==> src/rtl/count_seq_monitor_if.sv <==
// Bundles the sampled counter inputs and the registered status outputs of
// count_seq_monitor. The master side (counter plus status logic) drives the
// inputs; the slave side is the monitor itself.
interface count_seq_monitor_if #(
  parameter int CW     = 4,
  parameter int WRAP_W = 8
);
  logic              en;
  logic [CW-1:0]     count_in;
  logic [CW-1:0]     match_val;
  logic              clr_wrap;
  logic              wrap_pulse;
  logic              match_pulse;
  logic              jump_pulse;
  logic [CW-1:0]     jump_val;
  logic [WRAP_W-1:0] wrap_cnt;
  logic              wrap_sat;
  logic              stall;

  modport master (
    output en, count_in, match_val, clr_wrap,
    input  wrap_pulse, match_pulse, jump_pulse, jump_val, wrap_cnt, wrap_sat, stall
  );

  modport slave (
    input  en, count_in, match_val, clr_wrap,
    output wrap_pulse, match_pulse, jump_pulse, jump_val, wrap_cnt, wrap_sat, stall
  );
endinterface

==> src/rtl/count_seq_monitor.sv <==
// count_seq_monitor: watches a free-running counter and classifies each
// enabled transition as step, hold, wrap or jump. It reports wrap, match and
// jump pulses, a saturating wrap tally with a sticky overflow flag, and a
// stall level that is raised after STALL_LIM consecutive holds.
// Every output is registered, so a sample taken at edge N is visible from
// edge N until edge N+1.
//
// state   | meaning
// --------+---------------------------------------------------------------
// IDLE    | no valid previous sample; next enabled cycle only captures
// TRACK   | previous sample valid; each enabled cycle is classified
// STALLED | count held STALL_LIM cycles; stall asserted until it moves
module count_seq_monitor #(
  parameter int CW        = 4,
  parameter int WRAP_W    = 8,
  parameter int STALL_LIM = 15
) (
  input  logic                clk,
  input  logic                reset,
  count_seq_monitor_if.slave  bus
);

  typedef enum logic [1:0] {
    IDLE    = 2'd0,
    TRACK   = 2'd1,
    STALLED = 2'd2
  } state_t;

  localparam logic [CW-1:0]     MAXV     = '1;
  localparam logic [WRAP_W-1:0] WRAP_MAX = '1;
  localparam logic [7:0]        HOLD_LIM = 8'(STALL_LIM);

  state_t            state_q, state_d;
  logic [CW-1:0]     prev_q, prev_d;
  logic [7:0]        hold_ctr_q, hold_ctr_d;
  logic              wrap_pulse_q, wrap_pulse_d;
  logic              match_pulse_q, match_pulse_d;
  logic              jump_pulse_q, jump_pulse_d;
  logic [CW-1:0]     jump_val_q, jump_val_d;
  logic [WRAP_W-1:0] wrap_cnt_q, wrap_cnt_d;
  logic              wrap_sat_q, wrap_sat_d;
  logic              stall_q, stall_d;

  logic is_wrap;
  logic is_step;
  logic is_hold;
  logic is_match;
  logic wrap_evt;

  // Transition class of the current sample against the previous one.
  always_comb begin
    is_wrap  = (prev_q == MAXV) && (bus.count_in == '0);
    is_step  = (bus.count_in == prev_q + CW'(1));
    is_hold  = (bus.count_in == prev_q);
    is_match = (bus.count_in == bus.match_val);
  end

  // Next-state, classification and output computation.
  always_comb begin
    state_d       = state_q;
    prev_d        = prev_q;
    hold_ctr_d    = hold_ctr_q;
    wrap_pulse_d  = 1'b0;
    match_pulse_d = 1'b0;
    jump_pulse_d  = 1'b0;
    jump_val_d    = jump_val_q;
    wrap_cnt_d    = wrap_cnt_q;
    wrap_sat_d    = wrap_sat_q;
    stall_d       = stall_q;
    wrap_evt      = 1'b0;

    if (!bus.en) begin
      state_d    = IDLE;
      hold_ctr_d = '0;
      stall_d    = 1'b0;
    end else begin
      case (state_q)
        IDLE: begin
          prev_d     = bus.count_in;
          hold_ctr_d = '0;
          stall_d    = 1'b0;
          state_d    = TRACK;
        end

        TRACK, STALLED: begin
          if (is_hold && !is_wrap && state_q == STALLED) begin
            // Still held: stall stays up and the hold count rests at the limit.
            stall_d = 1'b1;
          end else begin
            prev_d     = bus.count_in;
            hold_ctr_d = '0;
            stall_d    = 1'b0;
            state_d    = TRACK;
            if (is_wrap) begin
              wrap_evt      = 1'b1;
              wrap_pulse_d  = 1'b1;
              match_pulse_d = is_match;
            end else if (is_step) begin
              match_pulse_d = is_match;
            end else if (is_hold) begin
              hold_ctr_d = hold_ctr_q + 8'd1;
              if (hold_ctr_d == HOLD_LIM) begin
                state_d = STALLED;
                stall_d = 1'b1;
              end
            end else begin
              jump_pulse_d  = 1'b1;
              jump_val_d    = bus.count_in;
              match_pulse_d = is_match;
            end
          end
        end

        default: begin
          state_d    = IDLE;
          hold_ctr_d = '0;
          stall_d    = 1'b0;
        end
      endcase
    end

    // A clear coincident with a wrap counts that wrap after clearing.
    if (bus.clr_wrap) begin
      wrap_cnt_d = wrap_evt ? WRAP_W'(1) : '0;
      wrap_sat_d = 1'b0;
    end else if (wrap_evt) begin
      if (wrap_cnt_q == WRAP_MAX) begin
        wrap_sat_d = 1'b1;
      end else begin
        wrap_cnt_d = wrap_cnt_q + WRAP_W'(1);
      end
    end
  end

  // State and output registers with synchronous reset.
  always_ff @(posedge clk) begin
    if (reset) begin
      state_q       <= IDLE;
      prev_q        <= '0;
      hold_ctr_q    <= '0;
      wrap_pulse_q  <= 1'b0;
      match_pulse_q <= 1'b0;
      jump_pulse_q  <= 1'b0;
      jump_val_q    <= '0;
      wrap_cnt_q    <= '0;
      wrap_sat_q    <= 1'b0;
      stall_q       <= 1'b0;
    end else begin
      state_q       <= state_d;
      prev_q        <= prev_d;
      hold_ctr_q    <= hold_ctr_d;
      wrap_pulse_q  <= wrap_pulse_d;
      match_pulse_q <= match_pulse_d;
      jump_pulse_q  <= jump_pulse_d;
      jump_val_q    <= jump_val_d;
      wrap_cnt_q    <= wrap_cnt_d;
      wrap_sat_q    <= wrap_sat_d;
      stall_q       <= stall_d;
    end
  end

  // Registered outputs onto the interface.
  always_comb begin
    bus.wrap_pulse  = wrap_pulse_q;
    bus.match_pulse = match_pulse_q;
    bus.jump_pulse  = jump_pulse_q;
    bus.jump_val    = jump_val_q;
    bus.wrap_cnt    = wrap_cnt_q;
    bus.wrap_sat    = wrap_sat_q;
    bus.stall       = stall_q;
  end

endmodule

==> src/flat_wrapper.sv <==
// flat-port wrapper written by rule: the top's interface ports become plain ports
module count_seq_monitor_flat 
#(
  parameter int CW        = 4,
  parameter int WRAP_W    = 8,
  parameter int STALL_LIM = 15
)
  (clk, reset, bus_en, bus_count_in, bus_match_val, bus_clr_wrap, bus_wrap_pulse, bus_match_pulse, bus_jump_pulse, bus_jump_val, bus_wrap_cnt, bus_wrap_sat, bus_stall);
  count_seq_monitor_if #(.CW(CW), .WRAP_W(WRAP_W)) bus_i ();
  input  logic clk;
  input  logic reset;
  input wire logic [$bits(bus_i.en)-1:0] bus_en;
  input wire logic [$bits(bus_i.count_in)-1:0] bus_count_in;
  input wire logic [$bits(bus_i.match_val)-1:0] bus_match_val;
  input wire logic [$bits(bus_i.clr_wrap)-1:0] bus_clr_wrap;
  output wire logic [$bits(bus_i.wrap_pulse)-1:0] bus_wrap_pulse;
  output wire logic [$bits(bus_i.match_pulse)-1:0] bus_match_pulse;
  output wire logic [$bits(bus_i.jump_pulse)-1:0] bus_jump_pulse;
  output wire logic [$bits(bus_i.jump_val)-1:0] bus_jump_val;
  output wire logic [$bits(bus_i.wrap_cnt)-1:0] bus_wrap_cnt;
  output wire logic [$bits(bus_i.wrap_sat)-1:0] bus_wrap_sat;
  output wire logic [$bits(bus_i.stall)-1:0] bus_stall;
  assign bus_i.en = bus_en;
  assign bus_i.count_in = bus_count_in;
  assign bus_i.match_val = bus_match_val;
  assign bus_i.clr_wrap = bus_clr_wrap;
  assign bus_wrap_pulse = bus_i.wrap_pulse;
  assign bus_match_pulse = bus_i.match_pulse;
  assign bus_jump_pulse = bus_i.jump_pulse;
  assign bus_jump_val = bus_i.jump_val;
  assign bus_wrap_cnt = bus_i.wrap_cnt;
  assign bus_wrap_sat = bus_i.wrap_sat;
  assign bus_stall = bus_i.stall;
  count_seq_monitor #(.CW(CW), .WRAP_W(WRAP_W), .STALL_LIM(STALL_LIM)) u_core (.clk(clk), .reset(reset), .bus(bus_i));
endmodule
==> config.mk <==
export PLATFORM = asap7
export DESIGN_NAME = count_seq_monitor_flat
export DESIGN_NICKNAME = d
export VERILOG_FILES = /design/src/rtl/count_seq_monitor_if.sv /design/src/rtl/count_seq_monitor.sv /design/src/flat_wrapper.sv
export SDC_FILE = /design/constraint.sdc
export NUM_CORES = 1
export LEC_CHECK = 0
export ABC_AREA = 1
export BUFFER_PORTS_ARGS = -buffer_cell BUFx2_ASAP7_75t_R
export CORE_MARGIN = 0.75
export CORE_UTILIZATION = 57
export CORNER = TC
export CTS_BUF_LIST = BUFx16f_ASAP7_75t_R
export CTS_CLUSTER_SIZE = 8
export DETAILED_ROUTE_END_ITERATION = 12
export GPL_TIMING_DRIVEN = 0
export HOLD_SLACK_MARGIN = 6.0
export PLACE_DENSITY = 0.87
export SLEW_MARGIN = 20
export SYNTH_ARGS = -nofsm -noshare
export SYNTH_HDL_FRONTEND = slang
export SYNTH_SLANG_ARGS = --single-unit
==> constraint.sdc <==
# times in ps, capacitances in fF
create_clock -name clk -period 297 [get_ports clk]
set_clock_uncertainty 20 [all_clocks]
set_input_delay 29.7 -clock clk [delete_from_list [all_inputs] [get_ports clk]]
set_output_delay 29.7 -clock clk [all_outputs]
set_load 1 [all_outputs]
==> flow_metrics.py, run 1 <==
metrics = {
    "placement": {
        "gp_congestion": 0.506,
        "portBuffers": 27,
        "post-dp-hpwl_um": 325,
    },
    "sta": {
        "setup_viol": 0,
        "finalHoldViolCount": 0,
        "fmax_mhz": 3490,
        "period_needed_ps": 286,
        "finalCritPeriodShare_pct": 96.4,
        "slew-limit-headroom_pct": 78.4,
        "drv_slew": 0,
        "fin_setup_tns_ps": 0,
        "worstMarginPinSlew_ps": 69.1,
    },
    "logic_synthesis": {
        "ys_seq_elements": 31,
        "yosys_warnings": 1,
        "seq_area_frac_synth_pct": 33.8,
        "synth_largest_area_cell": "DFFHQNx1",
        "async_flop_share_pct": 0,
        "syn_nets": 230,
        "avgSynthCellArea_um2": 0.123,
        "yosys-top-cells-count": "INVx1, NOR2x1, DFFHQNx1",
        "synth_cells": 218,
        "synth_cell_type_count": 23,
        "synth_top_cell_area_share_pct": 33.8,
        "syn_area_um2": 26.8,
        "netlist_top_cells_area": "DFFHQNx1, NOR2x1, AOI21x1, INVx1, NAND2x1",
        "synth_flop_cell": "DFFHQNx1",
        "yosysMostFrequentCell": "INVx1",
    },
    "setup_path": {
        "endpoint_kind": "register",
        "cp.required_ps": 305,
        "path_class": "register to register",
        "worstSetupStartpointType": "register",
        "slowest_stage": "DFFHQNx1",
        "critPathMaxFanout": 9,
        "worstPathArrival_ps": 294,
        "path_cells": "XNOR2x2 > NOR2x2 > NAND2x2 > NOR2x2 > NOR2x2 > AND2x2 > OA21x2",
        "startpoint": "u_core.prev_q[0]",
        "crit_top_cell": "NOR2x2",
        "reg2reg_from": "u_core.prev_q[0]",
        "critPathMaxStageDelay_ps": 63,
    },
    "clocking": {
        "clock_path_buffers": 2,
        "cts_buffers": 5,
        "clock_latency_ps": 39,
        "clock-sinks": 31,
        "cts_root_buf": "BUFx16f",
        "cts_htree_levels": 2,
        "cts_tree": "done",
        "clkSlewWorstSetupHoldPaths_ps": 9,
    },
    "outcome": {
        "status": "finished clean",
    },
    "floorplanning": {
        "boundaryPins": 29,
        "core_area_um2": 45.9,
        "initial_core_util_pct": 58.3,
        "die_w_um": 8.35,
        "die-area_um2": 69.7,
        "fp.dieH_um": 8.35,
        "rows": 25,
    },
    "global_routing": {
        "gr-total-overflow": 0,
        "grt_pass1_vias": 1789,
        "grt_use_total_pct": 8.51,
        "grt_start_max_net_pins": 11,
        "grt_pass1_wl_um": 740,
    },
    "route": {
        "vias_per_cell": 5.67,
        "drtIter0Drc": 36,
        "wirelength_um": 420,
        "wl_per_cell_um": 1.32,
        "num_vias": 1809,
        "dr.pass1.iters": 2,
        "ant_nets": 0,
        "drc": 0,
    },
    "hold_path": {
        "holdCritStartpoint": "reset",
        "hp-class": "input port to register",
    },
    "run": {
        "drv_cap": 0,
    },
    "cells_and_area": {
        "drive_gt1_share_pct": 35.7,
        "fin_util_pct": 72.5,
        "antennaDiodeCount": 0,
        "area_growth_pct": 24.5,
        "finalNetCount": 281,
    },
    "pwr": {
        "p_leak_nw": 29.4,
        "powerDensity_nw_per_um2": 10300,
        "ir_worst_vdd_uv": 3900,
        "total_power_uw": 342,
    },
}
-- worst paths after layout --
kind | end | slack [ps] | cells after the start
hold reg to reg | u_core.bus.wrap_cnt[7] | 35 | 1
setup / recovery | u_core.state_q[0] | 11 | 7
setup reg to reg | u_core.state_q[0] | 11 | 7
hold / removal | u_core.bus.wrap_cnt[0] | 8 | 3
-- sequential cells by signal, summed over array words and instances, names as in the netlist --
register and count:
u_core.hold_ctr_q 8, u_core.bus.wrap_pulse 1, u_core.bus.jump_val 4, u_core.state_q 2, u_core.prev_q 4, u_core.bus.jump_pulse 1, u_core.bus.wrap_sat 1, u_core.bus.stall 1
u_core.bus.wrap_cnt 8, u_core.bus.match_pulse 1
-- power breakdown --
part           switching (mW)  internal [mW]
combinational          0.0204         0.0199
clock                  0.0527          0.118
sequential            0.00232          0.128
total                  0.0754          0.266
-- per-stage QoR --
step | hold WS (ps) | instances | instance area, um2 | setup slack (ps)
final | 8.13 | 319 | 33.3 | 10.8
after global placement | 33.7 | 295 | 30.2 | -1.96
after detailed placement | 33.8 | 295 | 30.2 | -6.55
after CTS | 7.95 | 308 | 32.4 | 3.49
after global routing | 8.25 | 319 | 33.3 | -1.69
after floorplan | 16.8 | 218 | 26.8 | 15.4
-- routing by layer --
layer	wire length (um)	vias to the layer above	track usage, %
M4	24	17	3.58
M6	0	0	0
M2	157	958	17.1
M1	-	782	-
M5	11	0	2.80
M3	226	52	17.8
M7	0	-	0
-- layout make-up --
class | count | area [um2]
repair buffers | 44 | 3.37
flip-flops and latches | 31 | 9.04
plain buffers | 3 | 0.262
clock buffers | 5 | 1.60
inverters | 41 | 1.84
clock inverters | 2 | 0.117
fillers | 234 | 12.6
multi-input cells | 143 | 15.6
well taps | 50 | 1.46
-- cells in the final DEF, fill, tap and decap left out, drive strengths merged --
cell and instances:
AO21 9, INV 43, BUF 52, OR3 1
NOR3 4, XNOR2 7, OAI21 9, DFFHQN 31
NAND3 4, AND5 1, NAND2 16, AOI211 2
NOR2 37, OR4 1, OA21 7, XOR2 7
AND2 13, AND4 4, AOI21 18, AND3 3
-- kinds of logic after synthesis --
logic type	share of synthesized area (%)
simple gates	31.3
flops	33.8
buf+inv	7.79
compound gates	18.7
xor+xnor	8.39
-- worst max-delay path: cells and delay by family (launching register included) --
kind | cells | cell delay [ps]
AO/OA/AOI/OAI | 1 | 21
XOR/XNOR | 1 | 40
flip-flops | 1 | 63
AND/OR/NAND/NOR | 5 | 129
-- what timing repair did --
action / CTS / global route
hold buffers: 6 / 0
pin swaps: 0 / 3
setup endpoints to repair: 2 / 7
hold endpoints to repair: 7 / 0
gates resized for setup: 1 / 0
setup buffers: 0 / 11
No activity file was read; power rests on OpenSTA's default activity.
==> inputs of run 2 (changes only) <==
--- a/config.mk
+++ b/config.mk
@@ -15,7 +15,7 @@
 export DETAILED_ROUTE_END_ITERATION = 12
 export GPL_TIMING_DRIVEN = 0
 export HOLD_SLACK_MARGIN = 6.0
-export PLACE_DENSITY = 0.87
+export PLACE_DENSITY = 0.81
 export SLEW_MARGIN = 20
 export SYNTH_ARGS = -nofsm -noshare
 export SYNTH_HDL_FRONTEND = slang
==> run 2 against run 1 <==
  * Global-route usage shrank 0.46 points
  * Critical endpoint is now u_core.bus.wrap_cnt[1]
  * Via count is 0.94% lower
  * Cell count rose by 0.31%
  * Largest power group unchanged
  * Worst hold slack worse by 0.25 ps
  * Fmax decreased by 0.22%
  * Clock power about the same
  * Combinational power about the same
  * Non-clock buffer count did not move
  * Register-to-register slack barely moved
  * Utilization grew 0.22 points
  * Power grew 0.83%
  * Sequential cell count unchanged
==> flow_metrics.py, run 2 (synthesis results as in run 1) <==
metrics = {
    "outcome": {
        "status": "finished clean",
    },
    "placement": {
        "post-dp-hpwl_um": 309,
        "gp_congestion": 0.519,
        "portBuffers": 27,
        "dp_slack_ps": -4.07,
        "place_area_um2": 30.2,
        "post-place-cells": 295,
    },
    "route": {
        "drt-m2-wl_um": 169,
        "num_vias": 1792,
        "vias_per_cell": 5.60,
        "ant_nets": 0,
        "dr.pass1.iters": 3,
        "wl_m3_um": 200,
        "drtIter0Drc": 14,
        "wirelength_um": 412,
        "wl_per_cell_um": 1.29,
        "route.m4.wl_um": 29,
        "drc": 0,
    },
    "sta": {
        "slew-limit-headroom_pct": 78.8,
        "period_needed_ps": 287,
        "worstMarginPinSlew_ps": 67.8,
        "fmax_mhz": 3490,
        "finalHoldViolCount": 0,
        "finalCritPeriodShare_pct": 96.6,
        "hold_slack_ps": 7.87,
        "drv_slew": 0,
        "setup_ws_ps": 10.1,
        "setup_viol": 0,
        "rsz0062_at_grt": "no",
        "fin_setup_tns_ps": 0,
    },
    "cells_and_area": {
        "fin_util_pct": 72.8,
        "instances_no_fill": 320,
        "finalNetCount": 281,
        "drive_gt1_share_pct": 35.9,
        "finalInstanceArea_um2": 33.4,
        "mostFrequentLayoutCell": "INVx1",
        "antennaDiodeCount": 0,
        "area_growth_pct": 24.9,
        "final_cell_mix": "INVx1, BUFx2, NOR2x1",
    },
    "clocking": {
        "cts_root_buf": "BUFx16f",
        "clkSlewWorstSetupHoldPaths_ps": 10,
        "clock_latency_ps": 39,
        "clock_path_buffers": 2,
        "cts_buffers": 5,
        "clock-sinks": 31,
        "cts_tree": "done",
        "cts_htree_levels": 2,
    },
    "pwr": {
        "ir_worst_vdd_uv": 3970,
        "p_leak_nw": 29.6,
        "total_power_uw": 344,
        "powerDensity_nw_per_um2": 10300,
    },
    "setup_path": {
        "worstSetupStartpointType": "register",
        "critPathMaxFanout": 10,
        "worstPathArrival_ps": 292,
        "endpoint_kind": "register",
        "cp.required_ps": 302,
        "path_class": "register to register",
    },
    "floorplanning": {
        "die_w_um": 8.35,
        "core_area_um2": 45.9,
        "boundaryPins": 29,
        "die-area_um2": 69.7,
        "rows": 25,
        "fp.dieH_um": 8.35,
        "initial_core_util_pct": 58.3,
    },
    "global_routing": {
        "gr-total-overflow": 0,
        "grt_pass1_vias": 1754,
        "grt_pass1_wl_um": 703,
        "grt_use_total_pct": 8.05,
        "grt_start_max_net_pins": 11,
    },
    "run": {
        "drv_cap": 0,
    },
    "hold_path": {
        "hp-class": "input port to register",
    },
}
[run 2: cell types whose count changed in the layout (fill, tap and decap cells not counted), sizes merged]
cell	change
INV	+1
[run 2: cell type report]
cell class / instances / area, um2
multi-input cells: 143 / 15.6
fillers: 235 / 12.5
flip-flops and latches: 31 / 9.04
repair buffers: 44 / 3.43
inverters: 41 / 1.84
clock buffers: 5 / 1.60
well taps: 50 / 1.46
plain buffers: 3 / 0.262
clock inverters: 3 / 0.160
[run 2: worst max-delay path, stage by stage (launching register included)]
cell	delay (ps)
DFFHQNx1	64
OAI21x1	31
NOR2x1	26
NAND3x1	33
NOR2x1	24
BUFx3	33
AO21x1	28
NOR2x1	10
[run 2: report_power, final]
group	switching [mW]	internal, mW	leakage (nW)
clock network	0.0548	0.118	2.69
logic	0.0203	0.0203	20.1
registers	0.00236	0.128	6.84
[run 2: metal layers]
metal / vias up / global-route usage (%) / share of wire, %
M6: 0 / 0 / 0
M5: 0 / 3.06 / 2.9
M3: 62 / 15.6 / 49
M7: - / 0 / 0
M1: 783 / - / -
M2: 929 / 17.4 / 41
M4: 18 / 3.21 / 7.0
[run 2: timing repair]
action | CTS | global route
setup endpoints to repair | 2 | 6
hold endpoints to repair | 7 | 0
resized for setup | 1 | 0
pin swaps | 1 | 2
setup buffers | 0 | 11
hold buffers | 6 | 0
[run 2: worst paths after layout]
kind	startpoint	endpoint	slack, ps	depth (start not counted)
setup / recovery	u_core.state_q[0]	u_core.bus.wrap_cnt[1]	10	7
hold / removal	reset	u_core.bus.wrap_cnt[0]	8	3
setup reg to reg	u_core.state_q[0]	u_core.bus.wrap_cnt[1]	10	7
hold reg to reg	u_core.bus.wrap_cnt[7]	u_core.bus.wrap_cnt[7]	34	1
==> inputs of run 3 (changes only) <==
--- a/config.mk
+++ b/config.mk
@@ -15,7 +15,8 @@
 export DETAILED_ROUTE_END_ITERATION = 12
 export GPL_TIMING_DRIVEN = 0
 export HOLD_SLACK_MARGIN = 6.0
-export PLACE_DENSITY = 0.81
+export PLACE_DENSITY_LB_ADDON = 0.15
+export REMOVE_ABC_BUFFERS = 1
 export SLEW_MARGIN = 20
 export SYNTH_ARGS = -nofsm -noshare
 export SYNTH_HDL_FRONTEND = slang
==> run 3 against run 2 <==
  * Sequential power barely moved
  * Cell count shrank 1.9%
  * Worst hold slack lost 1.8 ps
  * Utilization fell by 0.79 points
  * Non-clock buffer count is 7 lower
  * Critical endpoint is now u_core.state_q[0]
  * Largest power group unchanged
==> flow_metrics.py, run 3 (synthesis results as in run 1) <==
metrics = {
    "sta": {
        "period_needed_ps": 285,
        "rsz0062_at_grt": "no",
        "slew-limit-headroom_pct": 77.9,
        "fmax_mhz": 3510,
        "drv_slew": 0,
        "finalCritPeriodShare_pct": 95.9,
        "finalHoldViolCount": 0,
        "setup_viol": 0,
        "worstMarginPinSlew_ps": 70.6,
    },
    "setup_path": {
        "worstPathArrival_ps": 293,
        "crit_family": "simple AND/OR/NAND/NOR gates",
        "slowest_stage": "DFFHQNx1",
        "crit_top_cell": "NOR2x2",
        "worstSetupStartpointType": "register",
        "path_cells": "XNOR2x2 > NOR2x2 > NAND2x2 > NOR2x2 > NOR2x2 > AND2x2 > OA21x2",
        "critical_path_buf_inv_count": 0,
        "rrSetupSlack_ps": 12,
        "critPathMaxFanout": 9,
        "endpoint_kind": "register",
        "critPathMaxStageDelay_ps": 64,
        "cp.required_ps": 305,
        "path_class": "register to register",
    },
    "pwr": {
        "ir_worst_vdd_uv": 3840,
        "powerDensity_nw_per_um2": 10400,
        "p_leak_nw": 28.7,
    },
    "route": {
        "num_vias": 1789,
        "drc": 0,
        "drtIter0Drc": 5,
        "ant_nets": 0,
        "drt-m2-wl_um": 167,
        "route.m4.wl_um": 25,
        "wl_per_cell_um": 1.27,
        "vias_per_cell": 5.70,
        "dr.pass1.iters": 4,
        "wirelength_um": 398,
        "wl_m3_um": 192,
    },
    "cells_and_area": {
        "mostFrequentLayoutCell": "INVx1",
        "fin_util_pct": 72.0,
        "finalInstanceArea_um2": 33.1,
        "finalNetCount": 275,
        "drive_gt1_share_pct": 35.6,
        "multiInputGateArea_um2": 15.9,
        "regArea_um2": 9.04,
        "fillers": 251,
        "antennaDiodeCount": 0,
        "final_cell_mix": "INVx1, BUFx2, NOR2x1",
        "area_growth_pct": 23.5,
    },
    "outcome": {
        "status": "finished clean",
    },
    "global_routing": {
        "grt_pass1_vias": 1660,
        "m2_usage_pct": 17.5,
        "busiest_layer": "M2",
        "use_m4_pct": 2.85,
        "grt_start_max_net_pins": 12,
        "use_m3_pct": 14.5,
        "gr-total-overflow": 0,
        "grt_pass1_wl_um": 674,
        "grt_use_total_pct": 7.71,
    },
    "clocking": {
        "clkSlewWorstSetupHoldPaths_ps": 10,
        "clock-sinks": 31,
        "cts_tree": "done",
        "cts_htree_levels": 2,
        "cts_buffers": 5,
        "clock_latency_ps": 39,
        "cts_root_buf": "BUFx16f",
        "clock_path_buffers": 2,
    },
    "placement": {
        "place_area_um2": 30.0,
        "portBuffers": 28,
        "gp_congestion": 0.523,
        "post-dp-hpwl_um": 302,
    },
    "run": {
        "drv_cap": 0,
    },
    "floorplanning": {
        "core_area_um2": 45.9,
        "boundaryPins": 29,
        "die_w_um": 8.35,
        "initial_core_util_pct": 58.3,
        "fp.dieH_um": 8.35,
        "rows": 25,
        "die-area_um2": 69.7,
    },
    "hold_path": {
        "hp-class": "input port to register",
    },
}
-- run 3: cell count changes in the layout (fill, tap and decap cells not counted) --
cell,change
AND4x1,-1
AND4x2,+1
AO21x1,-1
AO21x2,+1
BUFx3,-6
BUFx6f,-1
NAND3x1,-1
NAND3x2,+1
NOR2x2,+1
-- run 3: final timing paths --
path	start	end	cells past startpoint
worst max register to register	u_core.prev_q[0]	u_core.state_q[0]	7
worst min register to register	u_core.bus.wrap_cnt[7]	u_core.bus.wrap_cnt[7]	1
worst min-delay path	bus_count_in[3]	u_core.bus.jump_val[3]	3
worst max-delay path	u_core.prev_q[0]	u_core.state_q[0]	7
-- run 3: metal layers --
metal / vias to the layer above / share of wire [%]
M1: 771 / -
M3: 76 / 48
M5: 0 / 3.0
M4: 20 / 6.3
M6: 0 / 0
M2: 922 / 42
M7: - / 0
-- run 3: what timing repair did --
| item | CTS | global route |
|---|---|---|
| setup buffers | 0 | 7 |
| gates cloned | 0 | 1 |
| pin swaps | 1 | 2 |
| hold buffers | 5 | 0 |
| gates resized for setup | 1 | 4 |
| endpoints found under the setup margin | 6 | 11 |
| endpoints found under the hold margin | 6 | 0 |
-- run 3: layout make-up --
class	count	area share (%)
Clock buffer	5	4.85
Timing Repair Buffer	40	9.13
Tap cell	50	4.41
Clock inverter	3	0.485
Multi-Input combinational cell	144	48.2
Inverter	41	5.56
Sequential cell	31	27.3
-- run 3: power by group --
| part | internal [mW] | switching, mW | total (mW) |
|---|---|---|---|
| Clock | 0.118 | 0.0549 | 0.173 |
| Sequential | 0.128 | 0.00235 | 0.131 |
| Combinational | 0.0189 | 0.0199 | 0.0388 |
-- run 3: worst reg2reg max path, stage by stage (launching register included) --
cell	delay, ps
DFFHQNx1	64
XNOR2x2	40
NOR2x2	16
NAND2x2	26
NOR2x2	27
NOR2x2	31
AND2x2	28
OA21x2	21
-- run 3: metrics by stage --
stage / total power [mW] / setup TNS (ps) / std cells / setup slack (ps) / hold slack [ps]
floorplan: 0.163 / 0 / 215 / 2.48 / 4.41
global placement: 0.171 / -39.5 / 293 / -16.2 / 33.3
detailed placement: 0.171 / -49.3 / 293 / -19.1 / 33.7
CTS: 0.345 / 0 / 306 / 0.0182 / 6.46
global route: 0.350 / 0 / 314 / 1.20 / 7.06
finish: 0.343 / 0 / 314 / 12.2 / 6.03
